[config.mk]
export PLATFORM = asap7
export DESIGN_NAME = soc_rst_sequencer
export DESIGN_NICKNAME = d
export VERILOG_FILES = /design/src/rtl/soc_rst_pkg.sv /design/src/rtl/rst_seq_cnt.sv /design/src/rtl/soc_rst_sequencer.sv
export SDC_FILE = /design/constraint.sdc
export NUM_CORES = 1
export LEC_CHECK = 0
export ABC_AREA = 1
export BUFFER_PORTS_ARGS = -buffer_cell BUFx2_ASAP7_75t_R
export CAP_MARGIN = 20
export CORE_ASPECT_RATIO = 1.5
export CORE_UTILIZATION = 40
export CORNER = TC
export CTS_BUF_LIST = BUFx8_ASAP7_75t_R
export DETAILED_ROUTE_END_ITERATION = 8
export HOLD_SLACK_MARGIN = 15.0
export PLACE_DENSITY = 0.67
export SYNTH_ARGS = -nofsm -noshare
export SYNTH_HDL_FRONTEND = slang
export SYNTH_SLANG_ARGS = --single-unit
export TNS_END_PERCENT = 5
[constraint.sdc]
# times in ps, capacitances in fF
create_clock -name SYSCLK -period 280 [get_ports SYSCLK]
set_input_delay 56 -clock SYSCLK [delete_from_list [all_inputs] [get_ports SYSCLK]]
set_output_delay 56 -clock SYSCLK [all_outputs]
set_load 2 [all_outputs]
[src/rtl/soc_rst_pkg.sv]
// Shared FSM state type, cause-bit layout and default timing for the SoC reset sequencer.
package soc_rst_pkg;

    typedef enum logic [1:0] {
        HOLD_ALL = 2'd0,
        REL_PO   = 2'd1,
        RUN      = 2'd2,
        SYS_HOLD = 2'd3
    } rst_state_e;

    localparam int CAUSE_COLD   = 0;
    localparam int CAUSE_SYSREQ = 1;
    localparam int CAUSE_WDOG   = 2;
    localparam int CAUSE_LOCKUP = 3;

    localparam logic [3:0] COLD_CAUSE = 4'b0001 << CAUSE_COLD;

    localparam int DEF_HOLD_CYC    = 16;
    localparam int DEF_STAGGER_CYC = 8;

    // Bits recorded on a warm entry; the cold bit is never set from here.
    function automatic logic [3:0] warm_cause(input logic sysreq,
                                              input logic wdog,
                                              input logic lockup_req);
        logic [3:0] bits_s;
        bits_s               = 4'b0000;
        bits_s[CAUSE_SYSREQ] = sysreq;
        bits_s[CAUSE_WDOG]   = wdog;
        bits_s[CAUSE_LOCKUP] = lockup_req;
        return bits_s;
    endfunction

endpackage

[src/rtl/rst_seq_cnt.sv]
// Sequencing counter: clears on state entry, counts while enabled, flags the terminal count.
module rst_seq_cnt #(
    parameter int CNT_W = 8
) (
    input  logic             clk,
    input  logic             rst,
    input  logic             clr,
    input  logic             en,
    input  logic [CNT_W-1:0] term,
    output logic             tc
);

    logic [CNT_W-1:0] cnt_r;

    // Count register; clear has priority over enable.
    always_ff @(posedge clk) begin
        if (rst) begin
            cnt_r <= {CNT_W{1'b0}};
        end else if (clr) begin
            cnt_r <= {CNT_W{1'b0}};
        end else if (en) begin
            cnt_r <= cnt_r + {{(CNT_W-1){1'b0}}, 1'b1};
        end else begin
            cnt_r <= cnt_r;
        end
    end

    assign tc = (cnt_r == term);

endmodule

[src/rtl/soc_rst_sequencer.sv]
// Cold/warm reset sequencer: staggered PORESETn/HRESETn release, warm holds and sticky cause bits.
module soc_rst_sequencer
    import soc_rst_pkg::*;
#(
    parameter int HOLD_CYC    = DEF_HOLD_CYC,
    parameter int STAGGER_CYC = DEF_STAGGER_CYC,
    parameter int CNT_W       = 8
) (
    input  logic       SYSCLK,
    input  logic       SYSRST,
    input  logic       SYSRESETREQ,
    input  logic       WDOGRES,
    input  logic       LOCKUP,
    input  logic       LOCKUP_RST_EN,
    input  logic       CAUSE_CLR,
    output logic       PORESETn,
    output logic       HRESETn,
    output logic [3:0] RST_CAUSE,
    output logic       SEQ_BUSY
);

    localparam int MAX_CYC = (32'sd1 <<< CNT_W) - 32'sd1;
    localparam logic [CNT_W-1:0] HOLD_TC    = CNT_W'(HOLD_CYC - 32'sd1);
    localparam logic [CNT_W-1:0] STAGGER_TC = CNT_W'(STAGGER_CYC - 32'sd1);

    if ((HOLD_CYC < 32'sd1) || (HOLD_CYC > MAX_CYC) ||
        (STAGGER_CYC < 32'sd1) || (STAGGER_CYC > MAX_CYC)) begin : g_cfg_err
        $error("soc_rst_sequencer: HOLD_CYC/STAGGER_CYC outside 1..2^CNT_W-1");
    end

    rst_state_e       state_r;
    rst_state_e       next_state_s;
    logic             cnt_en_s;
    logic             cnt_clr_s;
    logic [CNT_W-1:0] term_s;
    logic             tc_s;
    logic             lockup_req_s;
    logic             warm_req_s;
    logic             warm_entry_s;
    logic [3:0]       cause_next_s;
    logic             poresetn_r;
    logic             hresetn_r;
    logic             busy_r;
    logic [3:0]       cause_r;

    assign lockup_req_s = LOCKUP & LOCKUP_RST_EN;
    assign warm_req_s   = SYSRESETREQ | WDOGRES | lockup_req_s;
    assign warm_entry_s = (state_r == RUN) && warm_req_s;
    assign cnt_clr_s    = (next_state_s != state_r);

    rst_seq_cnt #(
        .CNT_W (CNT_W)
    ) u_cnt (
        .clk  (SYSCLK),
        .rst  (SYSRST),
        .clr  (cnt_clr_s),
        .en   (cnt_en_s),
        .term (term_s),
        .tc   (tc_s)
    );

    // Next-state selection and counter control.
    always_comb begin
        next_state_s = state_r;
        cnt_en_s     = 1'b0;
        term_s       = HOLD_TC;
        case (state_r)
            HOLD_ALL: begin
                cnt_en_s = 1'b1;
                term_s   = HOLD_TC;
                if (tc_s) next_state_s = REL_PO;
                else      next_state_s = HOLD_ALL;
            end
            REL_PO: begin
                cnt_en_s = 1'b1;
                term_s   = STAGGER_TC;
                if (tc_s) next_state_s = RUN;
                else      next_state_s = REL_PO;
            end
            RUN: begin
                if (warm_req_s) next_state_s = SYS_HOLD;
                else            next_state_s = RUN;
            end
            SYS_HOLD: begin
                cnt_en_s = 1'b1;
                term_s   = HOLD_TC;
                if (tc_s) next_state_s = RUN;
                else      next_state_s = SYS_HOLD;
            end
            default: begin
                next_state_s = HOLD_ALL;
            end
        endcase
    end

    // Cause update; bits set by a warm entry win over a coincident clear.
    always_comb begin
        cause_next_s = cause_r;
        if (warm_entry_s) begin
            if (CAUSE_CLR) cause_next_s = warm_cause(SYSRESETREQ, WDOGRES, lockup_req_s);
            else           cause_next_s = cause_r | warm_cause(SYSRESETREQ, WDOGRES, lockup_req_s);
        end else if (CAUSE_CLR) begin
            cause_next_s = 4'b0000;
        end else begin
            cause_next_s = cause_r;
        end
    end

    // State register; SYSRST restarts the cold sequence.
    always_ff @(posedge SYSCLK) begin
        if (SYSRST) state_r <= HOLD_ALL;
        else        state_r <= next_state_s;
    end

    // Output registers decode the state one edge later, keeping pins flop-driven.
    always_ff @(posedge SYSCLK) begin
        if (SYSRST) begin
            poresetn_r <= 1'b0;
            hresetn_r  <= 1'b0;
            busy_r     <= 1'b1;
            cause_r    <= COLD_CAUSE;
        end else begin
            poresetn_r <= (state_r != HOLD_ALL);
            hresetn_r  <= (state_r == RUN);
            busy_r     <= (state_r != RUN);
            cause_r    <= cause_next_s;
        end
    end

    assign PORESETn  = poresetn_r;
    assign HRESETn   = hresetn_r;
    assign SEQ_BUSY  = busy_r;
    assign RST_CAUSE = cause_r;

endmodule

==> results.md <==
Outcome:
- The run finished with clean final reports.

Yosys:
- The register area share after synthesis is 42.7%.
- The number of instances in the synthesized netlist is 89.
- The number of warnings printed during yosys synthesis is 1.
- The average instance in the mapped netlist occupies 0.130 um^2.
- The cell area that synthesis handed to floorplanning was 11.6 um^2.
- The number of nets in the synthesized netlist is 96.
- Counting flops and latches in the post-synthesis netlist gives 17.
- After synthesis, the netlist uses 17 different library cells.

Worst setup path:
- The worst endpoint data arrival time is 275 ps.
- The critical path in this run is classified as register to register.
- The data required time of the worst path is 310 ps.
- The reg-to-reg endpoint is u_cnt.cnt_r[3].
- Of all nets on the critical path, the largest fanout is 8.
- STA classifies the critical path endpoint as a register.
- In this run the register-to-register setup slack is 35 ps.
- The origin of the critical flop-to-flop path is state_r[0].
- For the worst flop-to-flop path, the logic depth is 7.
- The worst setup path is launched from a register.

Clock tree:
- The maximum level of the CTS H-tree is 1.
- In this run, post-CTS repair resized a total of 0 instances.
- The later pin in the worst-skew pair is clocked with a latency of 44 ps.
- The number of clock buffers inserted by TritonCTS is 3.
- TritonCTS built the clock tree.
- No sink is reached through more buffers than the 2 on the longest clock path.
- The post-CTS setup buffer count is 0.
- Clock-pin slew was measured on the worst setup and hold paths at 13 ps.
- For this design, the sink count on the clock tree is 17.
- The master cell of the clock root buffer is BUFx8_ASAP7_75t_R.
- For this design, the CTS-stage hold fixing added 0 buffers.

Place:
- The HPWL after detailed placement is 137 um.
- The number of buffers inserted by port buffering is 13.
- The worst slack at placement is 36.2 ps.
- After detailed placement, the total cell area comes to 14.0 um^2.
- The post-placement cell count is 150.
- The placer's final routability congestion estimate is 0.502.

Layout:
- In the final layout, the share of cells above drive strength 1 is 32.1%.
- After the last flow step, the layout net total stands at 114.
- The layout overhead on the synthesized area is 25.1%.
- The post-route non-filler standard cell count is 154.
- Leaving out fill and tap cells, the most frequent cells in the layout are DFFHQNx1_ASAP7_75t_R (17), INVx1_ASAP7_75t_R (16), NOR2x1_ASAP7_75t_R (15).
- The library cell used most frequently in the layout, excluding fill and tap cells, is DFFHQNx1_ASAP7_75t_R.
- The summed area of non-filler cells in the final layout is 14.5 um^2.
- The end-of-flow core utilization is 51.9%.
- The number of antenna repair diodes is 0.

Die:
- The floorplan has 24 rows.
- The die covers 55.0 um^2.
- For this configuration, the core starts out at a cell density of 41.5%.
- The core region area is 28.0 um^2.
- The floorplan die height is 8.60 um.
- The width of the die is 6.40 um.
- 14 I/O pins were placed.

GRT:
- The pin count of the biggest net entering global routing is 10.
- After global routing the overflow that remains totals 0.
- The number of global-route vias before repair is 743.
- The first global-routing pass estimated 287 um of wire.
- The total track usage is 4.10%.

STA:
- The max-slew violation count is 0.
- The hold violation count in the final report was 0.
- The clock arrives with 1.67 ps of skew.
- Setup violations remaining at the end of the flow were counted as 0.
- Subtracting the final worst setup slack from the clock period gives 245 ps.
- Setup repair after global routing left no endpoint under its margin.
- Adding up every negative setup slack in the final design gives 0 ps.
- The peak clock frequency supported by timing is 4090 MHz.
- For the pin with the worst max-slew slack, the measured transition is 99.5 ps.
- After layout, the worst path uses 87.3% of the clock period.
- The worst slew margin relative to its limit is 68.9%.
- The final worst setup slack is 35.5 ps.
- The worst hold slack after final layout is 24.3 ps.

Flow run:
- The number of max-capacitance violations reported is 0.

Route:
- The detail-routed via count per cell is 4.45.
- The length of the first detailed-routing pass in iterations is 2.
- The routed length per placed instance is 1.06 um.
- The routed design has 164 um of wire.
- In this run the remaining antenna-violating nets after routing total 0.
- After detailed routing, the number of remaining DRC violations is 0.
- Detailed routing inserted a total of 686 vias.
- The number of DRC markers in iteration 0 is 7.

Power:
- For this design the ratio of total power to cell area is 9920 nW/um^2.
- The worst-case IR drop observed on VDD is 2.46 mV.
- The reported leakage power is 12.7 nW.
- The total power consumption of the routed design is 144 uW.

Hold path:
- The instance count along the most critical hold path is 2.
- The worst hold path startpoint is CAUSE_CLR.
- In this run the worst hold path is classified as input pin to register.
- The destination of the worst hold path is RST_CAUSE[0].
-- power breakdown --
group / internal (mW) / switching [mW] / total (mW)
sequential: 0.0737 / 0.00135 / 0.0750
combinational: 0.00418 / 0.00481 / 0.00900
clock: 0.0370 / 0.0229 / 0.0600
-- flip-flops by register name (all words and copies together) (netlist names) --
name         flops
HRESETn          1
PORESETn         1
RST_CAUSE        4
SEQ_BUSY         1
state_r          2
u_cnt.cnt_r      8
-- critical path: stages (launching register included) --
cell and delay, ps:
DFFHQNx1_ASAP7_75t_R 68, INVx4_ASAP7_75t_R 18, NOR2x1_ASAP7_75t_R 26, INVx2_ASAP7_75t_R 24, AOI21x1_ASAP7_75t_R 18, NOR2x1_ASAP7_75t_R 16, OAI21x1_ASAP7_75t_R 39, NOR2x1_ASAP7_75t_R 19
-- cells by family after synthesis --
group	Yosys count	synth area share [%]
AND/OR/NAND/NOR	34	27.8
buffers and inverters	18	7.41
flip-flops	17	42.7
AO/OA/AOI/OAI	13	12.4
XOR/XNOR	7	9.67
-- cell type report --
type	count	area [um^2]
Fill cell	161	13.5
Multi-Input combinational cell	54	5.79
Sequential cell	17	4.96
Tap cell	48	1.40
Timing Repair Buffer	13	0.948
Inverter	18	0.860
Clock buffer	3	0.525
Clock inverter	1	0.0437
-- how the worst max path moves through the flow --
stage          startpoint             end  slack [ps]  cells after the start
3_5_place_dp   state_r[0]  u_cnt.cnt_r[3]          36                      7
4_1_cts        state_r[0]  u_cnt.cnt_r[3]          37                      7
3_3_place_gp   state_r[0]  u_cnt.cnt_r[3]          40                      7
5_1_grt        state_r[0]  u_cnt.cnt_r[3]          22                      7
6_report       state_r[0]  u_cnt.cnt_r[3]          35                      7
2_1_floorplan  state_r[0]  u_cnt.cnt_r[0]          51                      7
-- layer usage --
layer / up-vias / GRT usage, % / wire length (um)
M3: 25 / 8.94 / 88
M6: 0 / 0 / 0
M1: 304 / - / -
M5: 0 / 2.25 / 7
M7: - / 0 / 0
M2: 346 / 6.93 / 58
M4: 11 / 1.60 / 9
-- synth_stat cells --
cell type             instances  share of area [%]
INVx4_ASAP7_75t_R             1               0.75
NAND3x1_ASAP7_75t_R           1                1.4
XOR2x2_ASAP7_75t_R            6                8.3
XNOR2x2_ASAP7_75t_R           1                1.4
INVx2_ASAP7_75t_R             2                1.0
AND2x2_ASAP7_75t_R            4                3.0
INVx1_ASAP7_75t_R            15                5.7
AO21x1_ASAP7_75t_R            2                1.5
NAND2x1_ASAP7_75t_R           9                6.8
AOI21x1_ASAP7_75t_R           3                3.0
OAI21x1_ASAP7_75t_R           4                4.0
NOR2x2_ASAP7_75t_R            3                3.8
DFFHQNx1_ASAP7_75t_R         17                 43
OA21x2_ASAP7_75t_R            1               0.88
NOR2x1_ASAP7_75t_R           15                 11
AND3x1_ASAP7_75t_R            2                1.5
AO32x1_ASAP7_75t_R            3                3.0
No activity file was read; power rests on OpenSTA's default activity.
